--- src/rtl/dpram_port_arbiter.sv ---
// Round-robin arbiter sharing one valid/ready RAM port among NUM_REQ requesters.
// One command in flight at a time; write acks and read data return to the granted requester.
module dpram_port_arbiter #(
  parameter int NUM_REQ = 4,
  parameter int ADDR_W  = 8,
  parameter int DATA_W  = 8,
  parameter int ID_W    = 2
) (
  input  logic                        clk,
  input  logic                        rst,
  input  logic [NUM_REQ-1:0]          req_valid,
  output logic [NUM_REQ-1:0]          req_ready,
  input  logic [NUM_REQ-1:0]          req_we,
  input  logic [NUM_REQ*ADDR_W-1:0]   req_addr,
  input  logic [NUM_REQ*DATA_W-1:0]   req_wdata,
  output logic [NUM_REQ-1:0]          resp_valid,
  output logic [DATA_W-1:0]           resp_rdata,
  output logic                        ram_valid,
  input  logic                        ram_ready,
  output logic                        ram_we,
  output logic [ADDR_W-1:0]           ram_addr,
  output logic [DATA_W-1:0]           ram_data,
  input  logic [DATA_W-1:0]           ram_q,
  output logic [ID_W-1:0]             grant_id,
  output logic                        busy
);

  typedef enum logic [1:0] {IDLE, ISSUE, RESP} state_e;

  state_e              state_q, state_d;
  logic [ID_W-1:0]     last_grant_q, last_grant_d;
  logic [ID_W-1:0]     grant_id_q, grant_id_d;
  logic                ram_we_q, ram_we_d;
  logic [ADDR_W-1:0]   ram_addr_q, ram_addr_d;
  logic [DATA_W-1:0]   ram_data_q, ram_data_d;
  logic [NUM_REQ-1:0]  resp_valid_q, resp_valid_d;
  logic [DATA_W-1:0]   resp_rdata_q, resp_rdata_d;
  logic [ID_W-1:0]     winner;
  logic                found;

  // Scan from the requester after the last grant, wrapping; first valid wins.
  always_comb begin
    winner = '0;
    found  = 1'b0;
    for (int k = 1; k <= NUM_REQ; k++) begin
      if (!found && req_valid[(int'(last_grant_q) + k) % NUM_REQ]) begin
        found  = 1'b1;
        winner = ID_W'((int'(last_grant_q) + k) % NUM_REQ);
      end
    end
  end

  always_comb begin
    req_ready = '0;
    if (state_q == IDLE && found) req_ready[winner] = 1'b1;
  end

  always_comb begin
    state_d      = state_q;
    last_grant_d = last_grant_q;
    grant_id_d   = grant_id_q;
    ram_we_d     = ram_we_q;
    ram_addr_d   = ram_addr_q;
    ram_data_d   = ram_data_q;
    resp_valid_d = '0;
    resp_rdata_d = resp_rdata_q;
    case (state_q)
      IDLE: begin
        if (found) begin
          ram_we_d     = req_we[winner];
          ram_addr_d   = req_addr[int'(winner)*ADDR_W +: ADDR_W];
          ram_data_d   = req_wdata[int'(winner)*DATA_W +: DATA_W];
          grant_id_d   = winner;
          last_grant_d = winner;
          state_d      = ISSUE;
        end
      end
      ISSUE: begin
        if (ram_ready) begin
          if (ram_we_q) begin
            resp_valid_d[grant_id_q] = 1'b1;
            state_d = IDLE;
          end else begin
            state_d = RESP;
          end
        end
      end
      RESP: begin
        // ram_q is valid this cycle, one cycle after the read handshake.
        resp_rdata_d             = ram_q;
        resp_valid_d[grant_id_q] = 1'b1;
        state_d                  = IDLE;
      end
      default: state_d = IDLE;
    endcase
  end

  always_ff @(posedge clk) begin
    if (rst) begin
      state_q      <= IDLE;
      last_grant_q <= ID_W'(NUM_REQ - 1);
      grant_id_q   <= '0;
      ram_we_q     <= 1'b0;
      ram_addr_q   <= '0;
      ram_data_q   <= '0;
      resp_valid_q <= '0;
      resp_rdata_q <= '0;
    end else begin
      state_q      <= state_d;
      last_grant_q <= last_grant_d;
      grant_id_q   <= grant_id_d;
      ram_we_q     <= ram_we_d;
      ram_addr_q   <= ram_addr_d;
      ram_data_q   <= ram_data_d;
      resp_valid_q <= resp_valid_d;
      resp_rdata_q <= resp_rdata_d;
    end
  end

  assign ram_valid  = (state_q == ISSUE);
  assign ram_we     = ram_we_q;
  assign ram_addr   = ram_addr_q;
  assign ram_data   = ram_data_q;
  assign resp_valid = resp_valid_q;
  assign resp_rdata = resp_rdata_q;
  assign grant_id   = grant_id_q;
  assign busy       = (state_q != IDLE);

endmodule

--- config.mk ---
export PLATFORM = asap7
export DESIGN_NAME = dpram_port_arbiter
export DESIGN_NICKNAME = d
export VERILOG_FILES = /design/src/rtl/dpram_port_arbiter.sv
export SDC_FILE = /design/constraint.sdc
export NUM_CORES = 1
export LEC_CHECK = 0
export BUFFER_PORTS_ARGS = -buffer_cell BUFx2_ASAP7_75t_R
export CAP_MARGIN = 25
export CORE_ASPECT_RATIO = 1.1
export CORE_MARGIN = 1
export CORE_UTILIZATION = 35
export CORNER = BC
export DETAILED_ROUTE_END_ITERATION = 16
export MAX_ROUTING_LAYER = M5
export PLACE_DENSITY_LB_ADDON = 0.08
export SLEW_MARGIN = 10
export SYNTH_ARGS = -nofsm -noshare
export SYNTH_HDL_FRONTEND = slang
export SYNTH_SLANG_ARGS = --single-unit
--- constraint.sdc ---
# times in ps, capacitances in fF
create_clock -name clk -period 185 [get_ports clk]
set_input_delay 27.75 -clock clk [delete_from_list [all_inputs] [get_ports clk]]
set_output_delay 27.75 -clock clk [all_outputs]
set_load 2 [all_outputs]
--- asap7_excerpts/config.mk ---
# Excerpt of asap7/config.mk
# A value set with ?= is a default, which the design's own settings replace.
export DONT_USE_CELLS          = *x1p*_ASAP7* *xp*_ASAP7*
export DONT_USE_CELLS          += SDF* ICG*
export IO_PLACER_H             ?= M4
export IO_PLACER_V             ?= M5
export MIN_ROUTING_LAYER       ?= M2
export MIN_CLK_ROUTING_LAYER   ?= M4
export MAX_ROUTING_LAYER       ?= M7
--- asap7_excerpts/tech.lef ---
# Excerpt of asap7/lef/asap7_tech_1x_201209.lef
LAYER M2
  TYPE ROUTING ;
  DIRECTION HORIZONTAL ;
  WIDTH 0.018 ;
  PITCH 0.045 0.036 ;
END M2
LAYER M3
  TYPE ROUTING ;
  DIRECTION VERTICAL ;
  PITCH 0.036 ;
  WIDTH 0.018 ;
END M3
LAYER M4
  TYPE ROUTING ;
  DIRECTION HORIZONTAL ;
  PITCH 0.048 ;
  WIDTH 0.024 ;
END M4
LAYER M5
  TYPE ROUTING ;
  DIRECTION VERTICAL ;
  PITCH 0.048 ;
  WIDTH 0.024 ;
END M5
LAYER M6
  TYPE ROUTING ;
  DIRECTION HORIZONTAL ;
  PITCH 0.064 ;
  WIDTH 0.032 ;
END M6
LAYER M7
  TYPE ROUTING ;
  DIRECTION VERTICAL ;
  PITCH 0.064 ;
  WIDTH 0.032 ;
  TYPE ROUTING ;
  DIRECTION VERTICAL ;
END M7
# Excerpt of asap7/lef/asap7sc7p5t_28_R_1x_220121a.lef
SITE asap7sc7p5t
  CLASS CORE ;
  SIZE 0.054 BY 0.270 ;
END asap7sc7p5t
--- asap7_excerpts/setRC.tcl ---
# Excerpt of asap7/setRC.tcl
# kohm/um and fF/um, for estimates until the routed wires are extracted.
set_layer_rc -layer M2 -resistance 4.62311E-02 -capacitance 1.84542E-01
set_layer_rc -layer M3 -resistance 3.63251E-02 -capacitance 1.53955E-01
set_layer_rc -layer M4 -resistance 2.03083E-02 -capacitance 1.89434E-01
set_layer_rc -layer M5 -resistance 1.93005E-02 -capacitance 1.71593E-01
set_layer_rc -layer M6 -resistance 1.18619E-02 -capacitance 1.76146E-01
set_layer_rc -layer M7 -resistance 1.25311E-02 -capacitance 1.47030E-01
set_wire_rc -signal -resistance 3.23151E-02 -capacitance 1.73323E-01
set_wire_rc -clock -resistance 5.13971E-02 -capacitance 1.44549E-01
--- asap7_excerpts/cells.lib ---
/* Parts of the Liberty data used for synthesis and timing (excerpt, values as in the source).
   Cells: for some kinds of gate, the type with the most total area after synthesis. It also covers
   part of the worst setup path after layout. Delay tables are given for some arcs of that path, cut
   to the rows and columns near its slews and loads. Where several tables fit an arc's edges, the
   slowest sets its delay; tables that set no delay on this path are left out. Units and nominal
   conditions, the same in each file, are given once. Other cells, attributes and tables are
   omitted. */
/* asap7/lib/NLDM/asap7sc7p5t_AO_RVT_FF_nldm_211120.lib.gz */
library (asap7sc7p5t_AO_RVT_FF_nldm_211120) {
  delay_model : table_lookup;
  capacitive_load_unit (1,ff);
  leakage_power_unit : "1pW";
  time_unit : "1ps";
  voltage_unit : "1V";
  nom_temperature : 0;
  nom_voltage : 0.77;
  operating_conditions (PVT_0P77V_0C) {
    process : 1;
    temperature : 0;
    voltage : 0.77;
  }
  cell (AO21x1_ASAP7_75t_R) {
    area : 0.08748;
    leakage_power () {
      value : 82.0151;
    }
    pin (Y) {
      direction : output;
      function : "(A1 * A2) + (B)";
    }
    pin (A1) {
      direction : input;
      capacitance : 0.620008;
    }
    pin (A2) {
      direction : input;
      capacitance : 0.634173;
    }
    pin (B) {
      direction : input;
      capacitance : 0.634463;
    }
  }
}
/* asap7/lib/NLDM/asap7sc7p5t_INVBUF_RVT_FF_nldm_220122.lib.gz */
library (asap7sc7p5t_INVBUF_RVT_FF_nldm_211120) {
  lu_table_template (delay_template_7x7_x1) {
    variable_1 : input_net_transition;
    variable_2 : total_output_net_capacitance;
  }
  cell (BUFx3_ASAP7_75t_R) {
    area : 0.08748;
    pin (Y) {
      direction : output;
      function : "A";
      timing () {
        related_pin : "A";
        timing_sense : positive_unate;
        timing_type : combinational;
        cell_rise (delay_template_7x7_x1) {
          index_1 ("5, 10, 20");
          index_2 ("1.44, 2.88");
          values ( \
            "11.5991, 13.2707", \
            "13.1278, 14.7776", \
            "15.8255, 17.495" \
          );
        }
      }
    }
    pin (A) {
      direction : input;
      capacitance : 0.693513;
    }
  }
}
/* asap7/lib/NLDM/asap7sc7p5t_OA_RVT_FF_nldm_211120.lib.gz */
library (asap7sc7p5t_OA_RVT_FF_nldm_211120) {
  lu_table_template (delay_template_7x7_x1) {
    variable_1 : input_net_transition;
    variable_2 : total_output_net_capacitance;
  }
  cell (OA211x2_ASAP7_75t_R) {
    area : 0.11664;
    pin (Y) {
      direction : output;
      function : "(A1 * B * C) + (A2 * B * C)";
      timing () {
        related_pin : "B";
        timing_sense : positive_unate;
        timing_type : combinational;
        when : "(A1 * A2 * C)";
        cell_fall (delay_template_7x7_x1) {
          index_1 ("5, 10");
          index_2 ("1.44, 2.88");
          values ( \
            "25.5709, 28.4498", \
            "27.1545, 30.0301" \
          );
        }
      }
    }
    pin (A1) {
      direction : input;
      capacitance : 0.541166;
    }
    pin (A2) {
      direction : input;
      capacitance : 0.570419;
    }
    pin (B) {
      direction : input;
      capacitance : 0.437017;
    }
    pin (C) {
      direction : input;
      capacitance : 0.447261;
    }
  }
}
/* asap7/lib/NLDM/asap7sc7p5t_SIMPLE_RVT_FF_nldm_211120.lib.gz */
library (asap7sc7p5t_SIMPLE_RVT_FF_nldm_250407) {
  lu_table_template (delay_template_7x7) {
    variable_1 : input_net_transition;
    variable_2 : total_output_net_capacitance;
  }
  cell (AND2x2_ASAP7_75t_R) {
    area : 0.08748;
    cell_leakage_power : 91.3895;
    leakage_power () {
      value : 91.3895;
    }
    pin (Y) {
      direction : output;
      function : "(A * B)";
    }
    pin (A) {
      direction : input;
      capacitance : 0.565527;
    }
    pin (B) {
      direction : input;
      capacitance : 0.577011;
    }
  }
  cell (OR2x6_ASAP7_75t_R) {
    area : 0.17496;
    pin (Y) {
      direction : output;
      function : "(A) + (B)";
      timing () {
        related_pin : "A";
        timing_sense : positive_unate;
        timing_type : combinational;
        cell_fall (delay_template_7x7) {
          index_1 ("10, 20");
          index_2 ("2.88, 5.76");
          values ( \
            "19.5916, 21.6089", \
            "22.7195, 24.7226" \
          );
        }
      }
    }
    pin (A) {
      direction : input;
      capacitance : 1.11296;
    }
    pin (B) {
      direction : input;
      capacitance : 1.10821;
    }
  }
  cell (OR3x1_ASAP7_75t_R) {
    area : 0.08748;
    cell_leakage_power : 72.8067;
    leakage_power () {
      value : 72.8067;
    }
    pin (Y) {
      direction : output;
      function : "(A) + (B) + (C)";
    }
    pin (A) {
      direction : input;
      capacitance : 0.653695;
    }
    pin (B) {
      direction : input;
      capacitance : 0.613187;
    }
    pin (C) {
      direction : input;
      capacitance : 0.646268;
    }
  }
}
/* asap7/lib/NLDM/asap7sc7p5t_SEQ_RVT_FF_nldm_220123.lib */
library (asap7sc7p5t_SEQ_RVT_FF_nldm_220123) {
  lu_table_template (delay_template_7x7) {
    variable_1 : input_net_transition;
    variable_2 : total_output_net_capacitance;
  }
  cell (DFFHQNx1_ASAP7_75t_R) {
    area : 0.2916;
    leakage_power () {
      value : 150.698;
    }
    pin (QN) {
      direction : output;
      function : "IQN";
    }
    pin (CLK) {
      direction : input;
      capacitance : 0.52201;
    }
    pin (D) {
      direction : input;
      capacitance : 0.62135;
    }
    ff (IQN,IQNN) {
      clocked_on : "CLK";
      next_state : "!D";
    }
  }
  cell (DFFHQNx2_ASAP7_75t_R) {
    area : 0.30618;
    pin (QN) {
      direction : output;
      function : "IQN";
      timing () {
        related_pin : "CLK";
        timing_sense : non_unate;
        timing_type : rising_edge;
        cell_fall (delay_template_7x7) {
          index_1 ("20, 40, 80");
          index_2 ("1.44, 2.88, 5.76");
          values ( \
            "44.188, 48.2708, 54.794", \
            "48.1432, 52.2227, 58.7419", \
            "53.3144, 57.3981, 63.9267" \
          );
        }
      }
    }
    pin (CLK) {
      direction : input;
      capacitance : 0.521959;
    }
    pin (D) {
      direction : input;
      capacitance : 0.621553;
    }
    ff (IQN,IQNN) {
      clocked_on : "CLK";
      next_state : "!D";
    }
  }
}
# Use of the excerpt's cells after synthesis
[synth_cells_by_type] lib_cell="DFFHQNx1" count=35 area_um2=10.206
[synth_cells_by_type] lib_cell="AND2x2" count=33 area_um2=2.887
[synth_cells_by_type] lib_cell="AO21x1" count=33 area_um2=2.887
[synth_cells_by_type] lib_cell="OR3x1" count=20 area_um2=1.750
[synth_cells_by_type] lib_cell="OA211x2" count=11 area_um2=1.283
[synth_cells_by_type] lib_cell="BUFx3" count=7 area_um2=0.612
[synth_cells_by_type] lib_cell="other types (21)" count=117 area_um2=10.337
[synth_cells_by_type] lib_cell="all cells" count=256 area_um2=29.962

# Cell delays on the worst setup path of the routed design
# With extracted wires. A load is pins plus wire; the timer also models wire resistance, so a delay can differ from the table's value at that load.
[layout_path_start] path_kind="register to output" launch_clock_arrival_ps=39.5
[layout_path_arcs] lib_cell="DFFHQNx2" pins="CLK to QN" edge_in_out="rise to fall" wire_delay_in_ps=0.0 input_transition_ps=27.3 load_fF=1.54 cell_delay_ps=45.9
[layout_path_arcs] lib_cell="AND2x2" pins="B to Y" edge_in_out="fall to fall" wire_delay_in_ps=0.2 input_transition_ps=16.4 load_fF=0.66 cell_delay_ps=16.4
[layout_path_arcs] lib_cell="OR3x1" pins="B to Y" edge_in_out="fall to fall" wire_delay_in_ps=0.0 input_transition_ps=5.4 load_fF=0.50 cell_delay_ps=18.5
[layout_path_arcs] lib_cell="OA211x2" pins="B to Y" edge_in_out="fall to fall" wire_delay_in_ps=0.0 input_transition_ps=7.7 load_fF=2.74 cell_delay_ps=28.9
[layout_path_arcs] lib_cell="OR2x6" pins="A to Y" edge_in_out="fall to fall" wire_delay_in_ps=0.2 input_transition_ps=14.6 load_fF=5.71 cell_delay_ps=22.8
[layout_path_arcs] lib_cell="BUFx12f" pins="A to Y" edge_in_out="fall to fall" wire_delay_in_ps=0.4 input_transition_ps=10.8 load_fF=3.65 cell_delay_ps=13.4
[layout_path_arcs] lib_cell="NOR2x2" pins="B to Y" edge_in_out="fall to rise" wire_delay_in_ps=0.4 input_transition_ps=5.6 load_fF=0.77 cell_delay_ps=5.3
[layout_path_arcs] lib_cell="BUFx3" pins="A to Y" edge_in_out="rise to rise" wire_delay_in_ps=0.1 input_transition_ps=6.4 load_fF=2.16 cell_delay_ps=12.8
[layout_path_end] t_arrival_ps=205.1 required_time_ps=157.2 slack_ps=-47.8

==> results_dict.tcl <==
set metrics [dict create \
    fin_skew_ps 3.40 \
    worst_slack_ps -47.8 \
    power_mw 0.996 \
    start_kind "flip-flop" \
    worstHoldPathType "in -> reg" \
    core-area_um2 82.7 \
    rsz0062_at_grt "yes" \
    finalSetupViolCount 23 \
    status "complete, but fails checks" \
    numCtsBuffers 5 \
    cts_tree "done" \
    crit_chain "AND2x2, OR3x1, OA211x2, OR2x6, BUFx12f, NOR2x2, BUFx3" \
    cp_slowest_cell "DFFHQNx2" \
    relSlewSlack_pct 84.3 \
    fmax_mhz 4300 \
    hold_viol_final 0 \
    io_buffer_count 119 \
    netlist_area_um2 30.0 \
    ys_seq_elements 35 \
    synth_nets 339 \
    clk_pin_slew_worst_paths_ps 27 \
    min_period_over_period_pct 126 \
    drc_errors 0 \
    cts_root_buffer "BUFx2" \
    cp_data_arrival_time_ps 205 \
    viasPerCell 5.92 \
    p_leak_nw 30.2 \
    final_max_slew_viol_count 0 \
    cts.sinks 35 \
    layout_commonest_cell "BUFx2" \
    rows 35 \
    clock_latency_ps 40 \
    overflow 0 \
    die-area_um2 127 \
    reg2reg_slack_ps -26 \
    grt_util_m2_pct 16.2 \
    final_cell_mix "120 x BUFx2, 37 x INVx1, 34 x DFFHQNx1" \
    synth.largest_area_cell "DFFHQNx1" \
    grt_usage_pct 10.2 \
    setup_tns_ps -522 \
    m4_usage_pct 2.47 \
    htree_num_levels 2 \
    fin_util_pct 54.7 \
    dr.pass1.iters 4 \
    ir_drop_mv 4.85 \
    place_congestion 0.561 \
    synth_top_area_share_pct 34.1 \
    drtIter0Drc 58 \
    die_h_um 11.7 \
    routed_wirelength_um 803 \
    routedWlPerCell_um 1.69 \
    nets 487 \
    syn_to_final_growth_pct 50.8 \
    criticalPathCategory "reg -> out" \
    antenna_cells 0 \
    max_stage_delay_ps 46 \
    critPathCaptureType "output pin" \
    ys_top_cells_by_area "DFFHQNx1 34%, AND2x2 9.6%, AO21x1 9.6%" \
    grt.busiest_layer "M2" \
    m3_usage_pct 15.5 \
    vias 2813 \
    multiInputGateArea_um2 17.0 \
    syn_area_per_cell_um2 0.117 \
    violations "negative setup slack" \
    critical_path_required_ps 157 \
    grt_start_max_net_pins 24 \
    grt_pass1_vias 2946 \
    synthDistinctLibCells 27 \
    cts_buffer_depth 2 \
    initial_core_util_pct 36.2 \
    path_max_fanout 3 \
    ys_seq_area_share_pct 34.1 \
    power_density_nw_per_um2 22000 \
    max_cap_violations 0 \
    grt_pass1_wl_um 1270 \
    tightest_slew_ps 50.3 \
    dp_hpwl_um 634 \
    min_period_ps 233 \
    ant_nets 0 \
    ys_warn_count 1 \
    io_pins 120 \
    fillerInstances 524 \
    drive_gt1_share_pct 59.8 \
    dieWidth_um 10.8 \
    syn_inst 256 \
    seq_area_um2 10.2 \
]
==> where the power goes <==
part	internal [mW]	switching [mW]	total (mW)
logic	0.258	0.194	0.451
clock network	0.0809	0.109	0.190
registers	0.337	0.0177	0.354
total	0.675	0.321	0.996
==> what timing repair did <==
| item | 4_1_cts | 5_1_grt |
|---|---|---|
| setup buffers | 9 | 4 |
| gates resized for setup | 17 | 12 |
| hold buffers | 1 | 0 |
| pin swaps | 8 | 10 |
| hold endpoints to repair | 1 | 0 |
| endpoints found under the setup margin | 22 | 24 |
| gates cloned | 2 | 0 |
==> metrics by stage <==
step / hold slack (ps) / area, um2 / setup slack [ps] / instances
2_1_floorplan: 28.4 / 30.1 / -17.6 / 256
3_3_place_gp: 39.1 / 41.8 / -22.0 / 451
3_5_place_dp: 39.0 / 41.8 / -20.6 / 451
4_1_cts: 4.58 / 44.3 / -50.7 / 471
5_1_grt: 2.27 / 45.2 / -55.1 / 475
6_report: 4.76 / 45.2 / -47.8 / 475
==> final timing paths <==
kind / startpoint / cells past startpoint / to
worst max-delay path: last_grant_q[0] / 7 / req_ready[1]
worst min-delay path: req_addr[19] / 2 / ram_addr[3]
worst max register to register: last_grant_q[1] / 9 / ram_data[0]
worst min register to register: grant_id[0] / 1 / resp_valid[2]
==> critical path: cells and delay by family (launching register included) <==
family,cells,cell delay (ps)
buf+inv,2,26
simple gates,4,63
flops,1,46
compound gates,1,29
==> sequential cells by signal, summed over array words and instances, names as in the netlist <==
| register | flops |
|---|---|
| last_grant_q | 2 |
| ram_data | 8 |
| ram_we | 1 |
| grant_id | 2 |
| ram_addr | 8 |
| resp_valid | 4 |
| state_q | 2 |
| resp_rdata | 8 |
==> layout make-up <==
class	count	area share (%)
clock inverter	2	0.387
sequential	35	22.6
timing repair buffer	158	29.7
clock buffer	6	1.32
multi-input combinational	165	37.6
tap	70	4.52
inverter	39	3.84
==> layer usage <==
| layer | wire [um] | vias up |
|---|---|---|
| M1 | - | 1183 |
| M2 | 295 | 1366 |
| M3 | 365 | 182 |
| M4 | 62 | 82 |
| M5 | 79 | 0 |
| M6 | 0 | 0 |
| M7 | 0 | - |
==> synthesized netlist by cell type <==
| library cell | instances |
|---|---|
| AOI21x1 | 1 |
| AO22x1 | 1 |
| INVx1 | 39 |
| AO21x1 | 33 |
| AND3x1 | 9 |
| BUFx6f | 1 |
| AND2x4 | 1 |
| OR3x1 | 20 |
| BUFx3 | 7 |
| OR2x2 | 3 |
| AOI221x1 | 1 |
| AND4x1 | 11 |
| AND3x2 | 1 |
| AO221x1 | 1 |
| OAI21x1 | 3 |
| NOR2x2 | 2 |
| AO222x2 | 11 |
| BUFx4f | 1 |
| NAND3x1 | 1 |
| OA21x2 | 6 |
| NAND2x1 | 5 |
| OR4x1 | 3 |
| NOR2x1 | 7 |
| BUFx2 | 9 |
| AND2x2 | 33 |
| DFFHQNx1 | 35 |
| OA211x2 | 11 |
==> logic make-up (layout without fill, tap and decap cells) <==
family,count (synthesis),in the layout,synth area share (%)
flops,35,35,34.1
compound gates,68,68,25.5
simple gates,96,97,29.6
buf+inv,57,205,10.8
Note: power is estimated with default switching activity, not from simulation.
